File: config.mk
export PLATFORM = asap7
export DESIGN_NAME = game_round_ctrl
export DESIGN_NICKNAME = d
export VERILOG_FILES = /design/src/rtl/game_pkg.sv /design/src/rtl/step_tick_gen.sv /design/src/rtl/game_round_ctrl.sv
export SDC_FILE = /design/constraint.sdc
export NUM_CORES = 1
export LEC_CHECK = 0
export BUFFER_PORTS_ARGS = -buffer_cell BUFx2_ASAP7_75t_R
export CORE_ASPECT_RATIO = 0.9
export CORE_MARGIN = 1
export CORE_UTILIZATION = 35
export CORNER = TC
export DETAILED_ROUTE_END_ITERATION = 10
export SETUP_SLACK_MARGIN = 10.0
export SYNTH_ARGS = -nofsm -noshare
export SYNTH_HDL_FRONTEND = slang
export SYNTH_SLANG_ARGS = --single-unit
export TNS_END_PERCENT = 20
File: constraint.sdc
# times in ps, capacitances in fF
create_clock -name CLK -period 670 [get_ports CLK]
set_input_delay 100.5 -clock CLK [delete_from_list [all_inputs] [get_ports CLK]]
set_output_delay 100.5 -clock CLK [all_outputs]
set_load 1 [all_outputs]
File: src/rtl/game_pkg.sv
// Shared types and default timing constants for the Precision Button Press game.
package game_pkg;

  typedef enum logic [2:0] {
    IDLE = 3'd0,
    ARM  = 3'd1,
    PLAY = 3'd2,
    HOLD = 3'd3,
    OVER = 3'd4
  } state_t;

  localparam int unsigned EASY_DIV_DEF      = 50_000_000;
  localparam int unsigned HARD_DIV_DEF      = 12_500_000;
  localparam int unsigned HOLD_CYC_DEF      = 100_000_000;
  localparam int unsigned TIMEOUT_STEPS_DEF = 32;
  localparam int unsigned ROUNDS_DEF        = 8;
  localparam int unsigned MAX_MISS_DEF      = 3;
  localparam int unsigned DIV_W             = 32;
  localparam int unsigned ROUND_W           = 4;
  localparam int unsigned MISS_W            = 2;

  // Counter width able to hold 0..n-1, never narrower than one bit.
  function automatic int unsigned cnt_width(input int unsigned n);
    return (n > 1) ? $clog2(n) : 1;
  endfunction

endpackage

File: src/rtl/step_tick_gen.sv
// Sweep step enable: while run is high, pulses tick once every divisor cycles.
module step_tick_gen
  import game_pkg::*;
#(
  parameter int unsigned CNT_W = 26
) (
  input  logic             CLK,
  input  logic             RST,
  input  logic             clear,
  input  logic             run,
  input  logic [DIV_W-1:0] divisor,
  output logic             tick
);

  logic [CNT_W-1:0] cnt;
  logic             wrap_c;

  assign wrap_c = run && (DIV_W'(cnt) == (divisor - DIV_W'(1)));

  always_ff @(posedge CLK or posedge RST) begin
    if (RST) begin
      cnt  <= '0;
      tick <= 1'b0;
    end else if (clear) begin
      cnt  <= '0;
      tick <= 1'b0;
    end else begin
      tick <= wrap_c;
      if (wrap_c) begin
        cnt <= '0;
      end else if (run) begin
        cnt <= cnt + CNT_W'(1);
      end
    end
  end

endmodule

File: src/rtl/game_round_ctrl.sv
// Round/game sequencer: arms rounds, paces the LED sweep, judges presses,
// drives score pulses and tracks rounds and misses until the game ends.
module game_round_ctrl
  import game_pkg::*;
#(
  parameter int unsigned EASY_DIV      = EASY_DIV_DEF,
  parameter int unsigned HARD_DIV      = HARD_DIV_DEF,
  parameter int unsigned HOLD_CYC      = HOLD_CYC_DEF,
  parameter int unsigned TIMEOUT_STEPS = TIMEOUT_STEPS_DEF,
  parameter int unsigned ROUNDS        = ROUNDS_DEF,
  parameter int unsigned MAX_MISS      = MAX_MISS_DEF
) (
  input  logic               CLK,
  input  logic               RST,
  input  logic               START,
  input  logic               BTN,
  input  logic               DSW,
  input  logic               MATCH,
  output logic               STEP_EN,
  output logic               SWEEP_RUN,
  output logic               SCORE_INC,
  output logic               SCORE_CLR,
  output logic               RESULT_HIT,
  output logic               RESULT_MISS,
  output logic [ROUND_W-1:0] ROUND,
  output logic [MISS_W-1:0]  MISSES,
  output logic               GAME_OVER,
  output logic [2:0]         STATE
);

  localparam int unsigned MAX_DIV = (EASY_DIV > HARD_DIV) ? EASY_DIV : HARD_DIV;
  localparam int unsigned TICK_W  = cnt_width(MAX_DIV);
  localparam int unsigned HOLD_W  = cnt_width(HOLD_CYC);
  localparam int unsigned STEP_W  = $clog2(TIMEOUT_STEPS + 1);

  state_t state, state_n;

  logic btn_s1, btn_s2, btn_d;
  logic start_s1, start_s2, start_d;
  logic press_c, start_c, step_tick;

  logic [DIV_W-1:0]   div_q, div_n;
  logic [STEP_W-1:0]  step_cnt, step_n;
  logic [HOLD_W-1:0]  hold_cnt, hold_n;
  logic [ROUND_W-1:0] round_q, round_n;
  logic [MISS_W-1:0]  miss_q, miss_n, miss_sat_c;
  logic hit_q, hit_n, missr_q, missr_n;
  logic step_en_q, step_en_n, inc_q, inc_n, clr_q, clr_n;
  logic sweep_q, over_q;

  // Two-flop synchronizers plus one history flop for edge detection.
  always_ff @(posedge CLK or posedge RST) begin
    if (RST) begin
      btn_s1   <= 1'b0;
      btn_s2   <= 1'b0;
      btn_d    <= 1'b0;
      start_s1 <= 1'b0;
      start_s2 <= 1'b0;
      start_d  <= 1'b0;
    end else begin
      btn_s1   <= BTN;
      btn_s2   <= btn_s1;
      btn_d    <= btn_s2;
      start_s1 <= START;
      start_s2 <= start_s1;
      start_d  <= start_s2;
    end
  end

  assign press_c    = btn_d & ~btn_s2;
  assign start_c    = start_s2 & ~start_d;
  assign miss_sat_c = (miss_q == 2'd3) ? miss_q : miss_q + 2'd1;

  step_tick_gen #(
    .CNT_W (TICK_W)
  ) u_tick (
    .CLK     (CLK),
    .RST     (RST),
    .clear   (state == ARM),
    .run     (state == PLAY),
    .divisor (div_q),
    .tick    (step_tick)
  );

  always_ff @(posedge CLK or posedge RST) begin
    if (RST) state <= IDLE;
    else     state <= state_n;
  end

  always_comb begin
    state_n   = state;
    div_n     = div_q;
    step_n    = step_cnt;
    hold_n    = '0;
    round_n   = round_q;
    miss_n    = miss_q;
    hit_n     = hit_q;
    missr_n   = missr_q;
    step_en_n = 1'b0;
    inc_n     = 1'b0;
    clr_n     = 1'b0;
    case (state)
      IDLE, OVER: begin
        if (start_c) begin
          clr_n   = 1'b1;
          round_n = '0;
          miss_n  = '0;
          hit_n   = 1'b0;
          missr_n = 1'b0;
          state_n = ARM;
        end
      end
      ARM: begin
        div_n   = DSW ? DIV_W'(HARD_DIV) : DIV_W'(EASY_DIV);
        step_n  = '0;
        state_n = PLAY;
      end
      PLAY: begin
        // Press outranks both timeout and the step that would land this cycle.
        if (press_c) begin
          if (MATCH) begin
            inc_n = 1'b1;
            hit_n = 1'b1;
          end else begin
            miss_n  = miss_sat_c;
            missr_n = 1'b1;
          end
          state_n = HOLD;
        end else if (step_cnt == STEP_W'(TIMEOUT_STEPS)) begin
          miss_n  = miss_sat_c;
          missr_n = 1'b1;
          state_n = HOLD;
        end else if (step_tick) begin
          step_en_n = 1'b1;
          step_n    = step_cnt + STEP_W'(1);
        end
      end
      HOLD: begin
        if (hold_cnt == HOLD_W'(HOLD_CYC - 1)) begin
          round_n = round_q + 4'd1;
          hit_n   = 1'b0;
          missr_n = 1'b0;
          if ((round_q + 4'd1 == ROUND_W'(ROUNDS)) || (miss_q == MISS_W'(MAX_MISS))) begin
            state_n = OVER;
          end else begin
            state_n = ARM;
          end
        end else begin
          hold_n = hold_cnt + HOLD_W'(1);
        end
      end
      default: state_n = IDLE;
    endcase
  end

  // Counters and registered outputs, all derived from the next-state decode.
  always_ff @(posedge CLK or posedge RST) begin
    if (RST) begin
      div_q     <= '0;
      step_cnt  <= '0;
      hold_cnt  <= '0;
      round_q   <= '0;
      miss_q    <= '0;
      hit_q     <= 1'b0;
      missr_q   <= 1'b0;
      step_en_q <= 1'b0;
      inc_q     <= 1'b0;
      clr_q     <= 1'b0;
      sweep_q   <= 1'b0;
      over_q    <= 1'b0;
    end else begin
      div_q     <= div_n;
      step_cnt  <= step_n;
      hold_cnt  <= hold_n;
      round_q   <= round_n;
      miss_q    <= miss_n;
      hit_q     <= hit_n;
      missr_q   <= missr_n;
      step_en_q <= step_en_n;
      inc_q     <= inc_n;
      clr_q     <= clr_n;
      sweep_q   <= (state_n == PLAY);
      over_q    <= (state_n == OVER);
    end
  end

  assign STEP_EN     = step_en_q;
  assign SWEEP_RUN   = sweep_q;
  assign SCORE_INC   = inc_q;
  assign SCORE_CLR   = clr_q;
  assign RESULT_HIT  = hit_q;
  assign RESULT_MISS = missr_q;
  assign ROUND       = round_q;
  assign MISSES      = miss_q;
  assign GAME_OVER   = over_q;
  assign STATE       = state;

endmodule

==> results of run 1 <==
-- placed cells by master, fill, tap and decap left out, types with 12 or more instances in the layout --
cell / Yosys / routed
DFFASRHQNx1: 84 / 84
TIEHIx1: 1 / 84
INVx1: 53 / 52
OR3x1: 37 / 37
AND3x1: 37 / 37
NAND2x1: 33 / 33
BUFx2: 18 / 22
AND2x2: 21 / 21
OR4x1: 19 / 19
AO21x1: 19 / 19
OR2x2: 18 / 18
OAI21x1: 15 / 15
NOR2x1: 14 / 14
OA21x2: 12 / 12
-- cells in the mapped netlist, drive strengths merged (2+ instances only) --
| master | count |
|---|---|
| DFFASRHQN | 84 |
| AO21 | 19 |
| XOR2 | 11 |
| BUF | 20 |
| AND3 | 37 |
| NAND3 | 3 |
| OAI21 | 15 |
| INV | 53 |
| NAND2 | 33 |
| XNOR2 | 9 |
| NOR3 | 4 |
| AO22 | 2 |
| OA21 | 12 |
| OR4 | 19 |
| AO221 | 2 |
| AOI21 | 10 |
| AND5 | 3 |
| AND2 | 22 |
| AO32 | 2 |
| AOI221 | 2 |
| OR2 | 18 |
| NOR2 | 14 |
| OR3 | 37 |
| OA211 | 9 |
| OR5 | 9 |
| AND4 | 7 |
-- critical path, cell delays in order (launching register included) --
cell         delay, ps
DFFASRHQNx1         88
OR5x1               66
OR5x1               74
OR4x1               62
OR3x1               44
XOR2x2              38
AND2x4              18
-- registers in the layout (all words and copies together), names as in the netlist, 2 cells and up --
register	count
u_tick.cnt	26
hold_cnt	27
ROUND	4
div_q	3
step_cnt	6
MISSES	2
STATE	2
-- metal layers --
metal | wire, um | vias to the layer above | part of all wire (%)
M7 | 0 | - | 0
M4 | 63 | 31 | 5.4
M2 | 497 | 2549 | 42
M1 | - | 1688 | -
M5 | 27 | 2 | 2.3
M6 | 0 | 0 | 0
M3 | 588 | 161 | 50
-- power by group through the flow --
stage                     combinational, mW  clock [mW]  sequential, mW
final                                 0.134      0.0942           0.135
after global routing                  0.141       0.101           0.136
after CTS                             0.134      0.0965           0.134
after detailed placement              0.134           0           0.138
after global placement                0.133           0           0.137
after floorplan                       0.131           0           0.128
-- area by class of cell --
class                      instances  area share (%)
inverter                          53            3.10
tie                               84            4.89
tap                               96            3.73
clock buffer                      12            1.82
multi-input combinational        302            41.4
clock inverter                     4           0.504
timing repair buffer              22            2.15
sequential                        84            42.4
-- logic make-up after synthesis --
| group | synth area share (%) |
|---|---|
| buffers and inverters | 5.78 |
| AOI/OAI and AO/OA | 12.9 |
| DFF | 47.6 |
| other | 0.0654 |
| and+or+nand+nor | 28.9 |
| xor gates and xnor gates | 4.80 |
-- how the worst min path moves through the flow --
stage,startpoint,endpoint,depth (start not counted)
after global routing,BTN,btn_s1,1
after floorplan,btn_s1,btn_s2,1
after CTS,BTN,btn_s1,1
after global placement,btn_s1,btn_s2,1
final,BTN,btn_s1,1
after detailed placement,btn_s1,btn_s2,1
-- per-stage QoR --
stage               instance area, um2  worst slack [ps]
finish                            75.1               262
global placement                  73.4               272
floorplan                         70.5               294
global route                      75.1               252
CTS                               75.1               264
detailed placement                73.4               268
==> metrics.txt, run 1 <==
first-pass GRT wire length 1.96 mm; leakage power 50.7 nW; dpl hpwl 827 um; Power Total around 0.36 mW; Worst Skew 4.81 ps; routing usage on M3 11.8%; worst r2r dst u_tick.cnt[20]; pin count of the biggest net entering global routing 54; final slew viol count 0; Seq cells post-synth 84; H-tree depth 3; Slew HR 20.4%; Final Hold Vio Count 0; ys flop type DFFASRHQNx1; Synth area leaders DFFASRHQNx1 48%, AND3x1 4.8%, OR3x1 4.8%; Int Pwr about 0.21 mW; internal reg-to-reg setup slack roughly 260 ps; post-synth cell types 33; status completed; ys async rst share 100%; top-level I/O count 22; number of inserted diodes 0; Port-buffer cells 21; clk sinks 84; sequential share of power 37.1%; most crowded layer after global routing M2; number of global-route vias before repair 4069; Max Clk Rate 2450 MHz; die width 16.6 um; Worst-Skew Late Latency 66 ps; DR iter-0 viols approximately 160; final setup vio count 0; Syn. warnings 1; Initial Util a little over a third; Switching Share about two fifths; # hold bufs at CTS 0; total track usage 5.93%; Fin Setup TNS 0 ps; clock slew at reported path FFs 28 ps; RR Startpoint u_tick.cnt[0]; gpl congestion 0.559; total gr overflow 0; pwr/cell area 4820 nW/um2; Reg2Reg Depth 6; Hold Crit Class primary input to flop; share of total power in the clock network 26.0%; Gate Count Post-Synth 460; RSZ-0062 raised after global routing false; DRT Wirelength between 1 and 1.5 mm; Crit. Startpoint u_tick.cnt[0]; Critical Path RT a little over 700 ps; M2 Track Usage GR between 10% and 20%; multi-input logic area 31.1 um2; root buf cell BUFx4; worst endpoint data arrival time 459 ps; CTS buffer count 9; sequential area share after synthesis around 48%; fillers approximately 910; worst slew pin tran about 250 ps; Comb pwr share 36.9%; clk buf depth 2; area grow syn2layout 12.4%; Yosys top cell area share 47.6%; crit path capture u_tick.cnt[20]; Die Ht 15.1 um; post-synth top area cell DFFASRHQNx1; tightest hold margin 31.1 ps; post-route ant nets 0; Placed Cells 641; die footprint 250 um2; critical path launch point type flop; vias 4431; Core Rows 48; CP endpoint kind flop; min cycle time layout 408 ps; core footprint 188 um2; quantity of gates resized following cts 0; fraction of layout instances using a drive strength above 1 21.7%; CTS tree built; DR vias/cell around 6.7; Switch Pwr 0.152 mW; Layout Nets 562; Max Cap Viol 0; Worst VDD drop 0.00192 V; setup bufs post-CTS 0; CP max FO 8; Syn Area/Cell 0.145 um2; Detailed Routing Iterations Pass 1 4; Routed WL per cell 1.79 um; WS Path Type flop to flop; M4 usage in global routing around 1.7%; post-layout util about two fifths; area of the mapped netlist 66.9 um2; fin crit share 60.9%; post-route DRC violation count 0; post-route insts no fill 657; register area 31.8 um2
Power figures use the tool's default switching activity.
==> run 2, diff against run 1 <==
--- a/config.mk
+++ b/config.mk
@@ -5,6 +5,7 @@
 export SDC_FILE = /design/constraint.sdc
 export NUM_CORES = 1
 export LEC_CHECK = 0
+export ABC_AREA = 1
 export BUFFER_PORTS_ARGS = -buffer_cell BUFx2_ASAP7_75t_R
 export CORE_ASPECT_RATIO = 0.9
 export CORE_MARGIN = 1
==> constraint.sdc (replaced) <==
# times in ps, capacitances in fF
create_clock -name CLK -period 365 [get_ports CLK]
set_input_delay 54.75 -clock CLK [delete_from_list [all_inputs] [get_ports CLK]]
set_output_delay 54.75 -clock CLK [all_outputs]
set_load 1 [all_outputs]
==> metrics.txt, run 2 <==
status completed (unchanged); critical path launch point type flop (unchanged); DRT Wirelength 1.33 mm (was 1.18 mm); Worst VDD drop 0.00310 V (was 0.00192 V); number of inserted diodes 0 (unchanged); clk sinks 84 (unchanged); Syn. warnings 1 (unchanged); CP endpoint kind flop (unchanged); fin crit share 92.7% (was 60.9%); Fin Setup TNS 0 ps (unchanged); fillers 1100 (was 909); Synth area leaders DFFASRHQNx1 41%, NAND2x1 8.9%, NOR2x1 5.7% (was DFFASRHQNx1 48%, AND3x1 4.8%, OR3x1 4.8%); Layout Nets 694 (was 562); WS Path Type flop to flop (unchanged); CP max FO 11 (was 8); post-route DRC violation count 0 (unchanged); ys flop type DFFASRHQNx1 (unchanged); worst endpoint data arrival time 387 ps (was 459 ps); pin count of the biggest net entering global routing 85 (was 54); Worst-Skew Late Latency 67 ps (was 66 ps); final setup vio count 0 (unchanged); worst slew pin tran 162 ps (was 255 ps); core footprint 221 um2 (was 188 um2); total gr overflow 0 (unchanged); first-pass GRT wire length 2.22 mm (was 1.96 mm); Max Cap Viol 0 (unchanged); die width 17.8 um (was 16.6 um); DR vias/cell 6.22 (was 6.74); register area 31.8 um2 (unchanged); number of global-route vias before repair 4689 (was 4069); die footprint 287 um2 (was 250 um2); total track usage 5.89% (was 5.93%); Slew HR 49.5% (was 20.4%); final slew viol count 0 (unchanged); leading cell types in the layout, fill and taps excluded 93 x INVx1, 84 x DFFASRHQNx1, 84 x TIEHIx1 (was 84 x DFFASRHQNx1, 84 x TIEHIx1, 52 x INVx1); gpl congestion 0.573 (was 0.559); Adder-Cell Fraction of Synth Area 0% (unchanged); leakage power 59.3 nW (was 50.7 nW); Final Hold Vio Count 0 (unchanged); Routed WL per cell 1.67 um (was 1.79 um); top-level I/O count 22 (unchanged); simple-gate share of the synthesized area 36.9% (was 28.9%); ys async rst share 100% (unchanged); Power Total 0.728 mW (was 0.363 mW); DR iter-0 viols 140 (was 158); Top reg by flops hold_cnt (unchanged); Critical Path RT 414 ps (was 721 ps); fraction of layout instances using a drive strength above 1 19.9% (was 21.7%); area grow syn2layout 12.2% (was 12.4%); commonest cells in the synthesized netlist 94 x INVx1, 84 x DFFASRHQNx1, 80 x NAND2x1 (was 84 x DFFASRHQNx1, 53 x INVx1, 37 x AND3x1, 37 x OR3x1, 33 x NAND2x1); commonest non-fill, non-tap cell in the layout INVx1; post-synth cell types 39 (was 33); post-route ant nets 0 (unchanged); Top Registers hold_cnt x27, u_tick.cnt x26, step_cnt x6 (unchanged); CTS tree built (unchanged); tightest hold margin 7.63 ps (was 31.1 ps); min cycle time layout 338 ps (was 408 ps); Syn Area/Cell 0.136 um2 (was 0.145 um2); Seq cells post-synth 84 (unchanged); XOR/XNOR share of the synthesized area 2.27% (was 4.80%); multi-input logic area 39.8 um2 (was 31.1 um2); Gate Count Post-Synth 575 (was 460); sequential area share after synthesis 40.7% (was 47.6%); Initial Util 35.5% (about the same); dpl hpwl 1.02 mm (was 827 um); Port-buffer cells 21 (unchanged); RSZ-0062 raised after global routing false (unchanged); count leader, synth INVx1 (was DFFASRHQNx1); Yosys top cell area share 40.7% (was 47.6%); Max Clk Rate 2960 MHz (was 2450 MHz); max reg flops 27 (unchanged); Detailed Routing Iterations Pass 1 3 (was 4); root buf cell BUFx4 (unchanged); main combinational cell family by area after synthesis simple AND/OR/NAND/NOR gates (unchanged); Hold Crit Class primary input to flop (unchanged); H-tree depth 3 (unchanged); Core Rows 52 (was 48); post-synth top area cell DFFASRHQNx1 (unchanged); Worst Skew 4.95 ps (was 4.81 ps); Die Ht 16.2 um (was 15.1 um); CTS buffer count 9 (unchanged); area of the mapped netlist 78.2 um2 (was 66.9 um2); compound-gate portion of the synthesized area 11.7% (was 12.9%); vias 4957 (was 4431); clk buf depth 2 (unchanged); pwr/cell area 8290 nW/um2 (was 4820 nW/um2); clock slew at reported path FFs 28 ps (about the same)
==> run 2: cell types whose count changed in the layout (fill, tap and decap cells not counted), moves of 13 or more <==
cell and delta:
INVx1 +41, NAND2x1 +47, NOR2x1 +37, NOR2x2 +13
OR2x2 -16, OR3x1 -30, OR4x1 -13
==> run 2: metrics by stage <==
stage          std cells  setup slack (ps)  instance area [um2]  utilization [%]
6_report             797              26.8                 87.8             39.8
5_1_grt              797              15.7                 87.8             39.8
4_1_cts              797              27.0                 87.8             39.8
3_5_place_dp         777              31.7                 85.5             38.7
3_3_place_gp         777              39.6                 85.5             38.7
2_1_floorplan        658              73.4                 81.9                -
==> run 2: cell type report <==
cell class / instances / share of cell area (%)
clock inverter: 5 / 0.814
inverter: 104 / 5.50
tie: 84 / 4.19
clock buffer: 11 / 1.48
sequential: 84 / 36.3
timing repair buffer: 32 / 2.91
multi-input combinational: 373 / 45.4
tap: 104 / 3.46
==> run 2: what timing repair did <==
| action | CTS | global route |
|---|---|---|
| resized for setup | 0 | 0 |
| hold buffers | 4 | 0 |
| setup buffers | 0 | 0 |
| hold endpoints to repair | 2 | 0 |
==> run 2: path summary, 6_finish.rpt <==
path	to	depth (start not counted)	slack, ps	from
min in group asynchronous	u_tick.cnt[13]	3	24	RST
worst min-delay path	div_q[18]	3	8	DSW
worst max register to register	u_tick.cnt[20]	7	27	STATE[0]
worst min register to register	btn_s2	1	46	btn_s1
worst max-delay path	u_tick.cnt[20]	7	27	STATE[0]
max in group asynchronous	btn_s2	3	299	RST
==> run 2: logic make-up (layout without fill, tap and decap cells) <==
group           after synthesis  count (layout)
xor+xnor                     11              11
compound gates               86              86
simple gates                276             276
buf+inv                     117             152
flops                        84              84
other cells                   1              84
==> run 2: critical path, cell delays in order (launching register included) <==
cell,delay (ps)
DFFASRHQNx1,88
AND3x1,65
NOR2x2,49
INVx2,24
AND2x2,24
AND3x1,26
XOR2x2,31
NOR2x2,10
==> run 2: routing by layer <==
metal	vias up	share of wire [%]	track usage (%)	wire, um
M1	1955	-	-	-
M2	2815	43	13.9	567
M3	164	50	11.7	661
M4	23	5.3	1.53	70
M5	0	2.3	1.66	30
M6	0	0	0	0
M7	-	0	0	0
==> run 2: report_power, final <==
part | internal, mW | switching (mW) | total, mW
logic | 0.112 | 0.194 | 0.306
registers | 0.209 | 0.0347 | 0.243
clock network | 0.0734 | 0.105 | 0.178
==> run 3, diff against run 2 <==
--- a/config.mk
+++ b/config.mk
@@ -5,7 +5,7 @@
 export SDC_FILE = /design/constraint.sdc
 export NUM_CORES = 1
 export LEC_CHECK = 0
-export ABC_AREA = 1
+export ABC_AREA = 0
 export BUFFER_PORTS_ARGS = -buffer_cell BUFx2_ASAP7_75t_R
 export CORE_ASPECT_RATIO = 0.9
 export CORE_MARGIN = 1
@@ -13,6 +13,7 @@
 export CORNER = TC
 export DETAILED_ROUTE_END_ITERATION = 10
 export SETUP_SLACK_MARGIN = 10.0
+export SLEW_MARGIN = 20
 export SYNTH_ARGS = -nofsm -noshare
 export SYNTH_HDL_FRONTEND = slang
 export SYNTH_SLANG_ARGS = --single-unit
==> metrics.txt, run 3 (same netlist as run 1, synthesis figures left out) <==
routing usage on M3 12.0% (was 11.7%); register area 31.8 um2 (unchanged); pin count of the biggest net entering global routing 31 (was 85); area grow syn2layout 17.6% (was 12.2%); Placed Cells 673 (was 777); min cycle time layout 351 ps (was 338 ps); die footprint 250 um2 (was 287 um2); Fin Setup TNS 0 ps (unchanged); clk buf depth 2 (unchanged); multi-input logic area 31.1 um2 (was 39.8 um2); crit-path max cell delay 73 ps (was 88 ps); worst endpoint data arrival time 400 ps (was 387 ps); Worst-Skew Late Latency 66 ps (was 67 ps); post-route ant nets 0 (unchanged); final setup vio count 0 (unchanged); M2 Track Usage GR 14.1% (was 13.9%); post-route DRC violation count 0 (unchanged); Power Total 0.709 mW (was 0.728 mW); fraction of layout instances using a drive strength above 1 26.7% (was 19.9%); top-level I/O count 22 (unchanged); Initial Util 35.5% (about the same); total track usage 6.02% (was 5.89%); quantity of gates resized following cts 0 (unchanged); first-pass GRT wire length 1.98 mm (was 2.22 mm); root buf cell BUFx4 (unchanged); dpl hpwl 903 um (was 1.02 mm); Worst VDD drop 0.00305 V (was 0.00310 V); status completed (unchanged); H-tree depth 3 (unchanged); max reg flops 27 (unchanged); Top delay family on crit path simple AND/OR/NAND/NOR gates (unchanged); leading cell types in the layout, fill and taps excluded 84 x DFFASRHQNx1, 84 x TIEHIx1, 52 x INVx1 (was 93 x INVx1, 84 x DFFASRHQNx1, 84 x TIEHIx1); Port-buffer cells 21 (unchanged); most crowded layer after global routing M2 (unchanged); Critical Path, Cell by Cell OR5x1, OR4x1, OR3x1, OR2x2, XOR2x2, AND2x2 (was AND3x1, NOR2x2, INVx2, AND2x2, AND3x1, XOR2x2, NOR2x2); critical path launch point type flop (unchanged); clk sinks 84 (unchanged); post-route insts no fill 695 (was 797); M4 usage in global routing 1.54% (was 1.53%); DRT Wirelength 1.23 mm (was 1.33 mm); vias 4670 (was 4957); CP endpoint kind flop (unchanged); fillers 928 (was 1100); pwr/cell area 9010 nW/um2 (was 8290 nW/um2); clock slew at reported path FFs 27 ps (was 28 ps); Slew HR 58.4% (was 49.5%); total gr overflow 0 (unchanged); die width 16.6 um (was 17.8 um); post-layout util 41.8% (was 39.8%); Final Hold Vio Count 0 (unchanged); core footprint 188 um2 (was 221 um2); CTS buffer count 9 (unchanged); tightest hold margin 11.4 ps (was 7.63 ps); DR iter-0 viols 129 (was 140); Detailed Routing Iterations Pass 1 4 (was 3); worst slew pin tran 133 ps (was 162 ps); Top reg by flops hold_cnt (unchanged); leakage power 57.0 nW (was 59.3 nW); DR vias/cell 6.72 (was 6.22); Critical Path Slowest Stage Cell DFFASRHQNx1 (unchanged); number of inserted diodes 0 (unchanged); RSZ-0062 raised after global routing true (was false); Core Rows 48 (was 52); Routed WL per cell 1.77 um (was 1.67 um); Critical Path RT 414 ps (about the same); Max Clk Rate 2850 MHz (was 2960 MHz); number of global-route vias before repair 4152 (was 4689); Max Cap Viol 0 (unchanged); WS Path Type flop to flop (unchanged); fin crit share 96.2% (was 92.7%); final slew viol count 0 (unchanged); Worst Skew 5.26 ps (was 4.95 ps); CTS tree built (unchanged); Layout Nets 601 (was 694); CP max FO 7 (was 11); CP bufs+invs 0 (was 1); Top Registers hold_cnt x27, u_tick.cnt x26, step_cnt x6 (unchanged); Hold Crit Class primary input to flop (unchanged); gpl congestion 0.537 (was 0.573); Die Ht 15.1 um (was 16.2 um)
## run 3: cell count changes in the layout (fill, tap and decap cells not counted), moves of 9 or more
cell     previous run  this run
NOR2x2             13         0
AO21x1             28        19
OR4x1               6        19
OAI21x1            27        15
INVx1              93        52
BUFx3               5        33
OR2x2               2        18
OR5x1               0         9
OR3x1               7        37
NAND3x1            14         3
NAND2x1            80        33
NOR2x1             51        14
## run 3: per-layer routing
metal,share of wire (%),vias to the layer above,wire [um]
M1,-,1765,-
M7,0,-,0
M3,50,218,617
M5,1.9,0,23
M6,0,0,0
M4,6.7,39,82
M2,41,2648,508
## run 3: path summary, 6_finish.rpt
path                                  start              to  slack [ps]  cells past startpoint
worst max register to register  hold_cnt[2]    hold_cnt[22]          14                      6
worst max-delay path            hold_cnt[2]    hold_cnt[22]          14                      6
worst min-delay path                    DSW       div_q[22]          11                      3
worst min register to register       btn_s1          btn_s2          46                      1
max in group asynchronous               RST  u_tick.cnt[24]         254                      3
min in group asynchronous               RST  u_tick.cnt[23]          15                      2
## run 3: worst reg2reg max path, stage delays in order (launching register included)
cell         delay, ps
DFFASRHQNx1         73
OR5x1               69
OR4x1               51
OR3x1               50
OR2x2               38
XOR2x2              34
AND2x2              19
## run 3: metrics by stage
stage / setup slack [ps] / cell area, um2
3_5_place_dp: 19.4 / 76.4
5_1_grt: 6.62 / 78.6
4_1_cts: 15.9 / 78.2
3_3_place_gp: 24.7 / 76.4
6_report: 13.9 / 78.6
2_1_floorplan: -9.01 / 70.5
## run 3: cell type report
type | instances | area share [%]
flip-flops and latches | 84 | 40.5
multi-input cells | 302 | 39.6
repair buffers | 61 | 6.55
tie cells | 84 | 4.67
well taps | 96 | 3.56
inverters | 53 | 2.97
clock buffers | 11 | 1.69
clock inverters | 4 | 0.482
## run 3: power by group
| part | switching, mW | internal (mW) |
|---|---|---|
| Clock | 0.100 | 0.0737 |
| Combinational | 0.167 | 0.138 |
| Sequential | 0.0206 | 0.209 |
## run 3: repair_timing
action	4_1_cts	5_1_grt
setup endpoints to repair	0	10
hold buffers	2	2
setup buffers	0	3
endpoints found under the hold margin	2	2
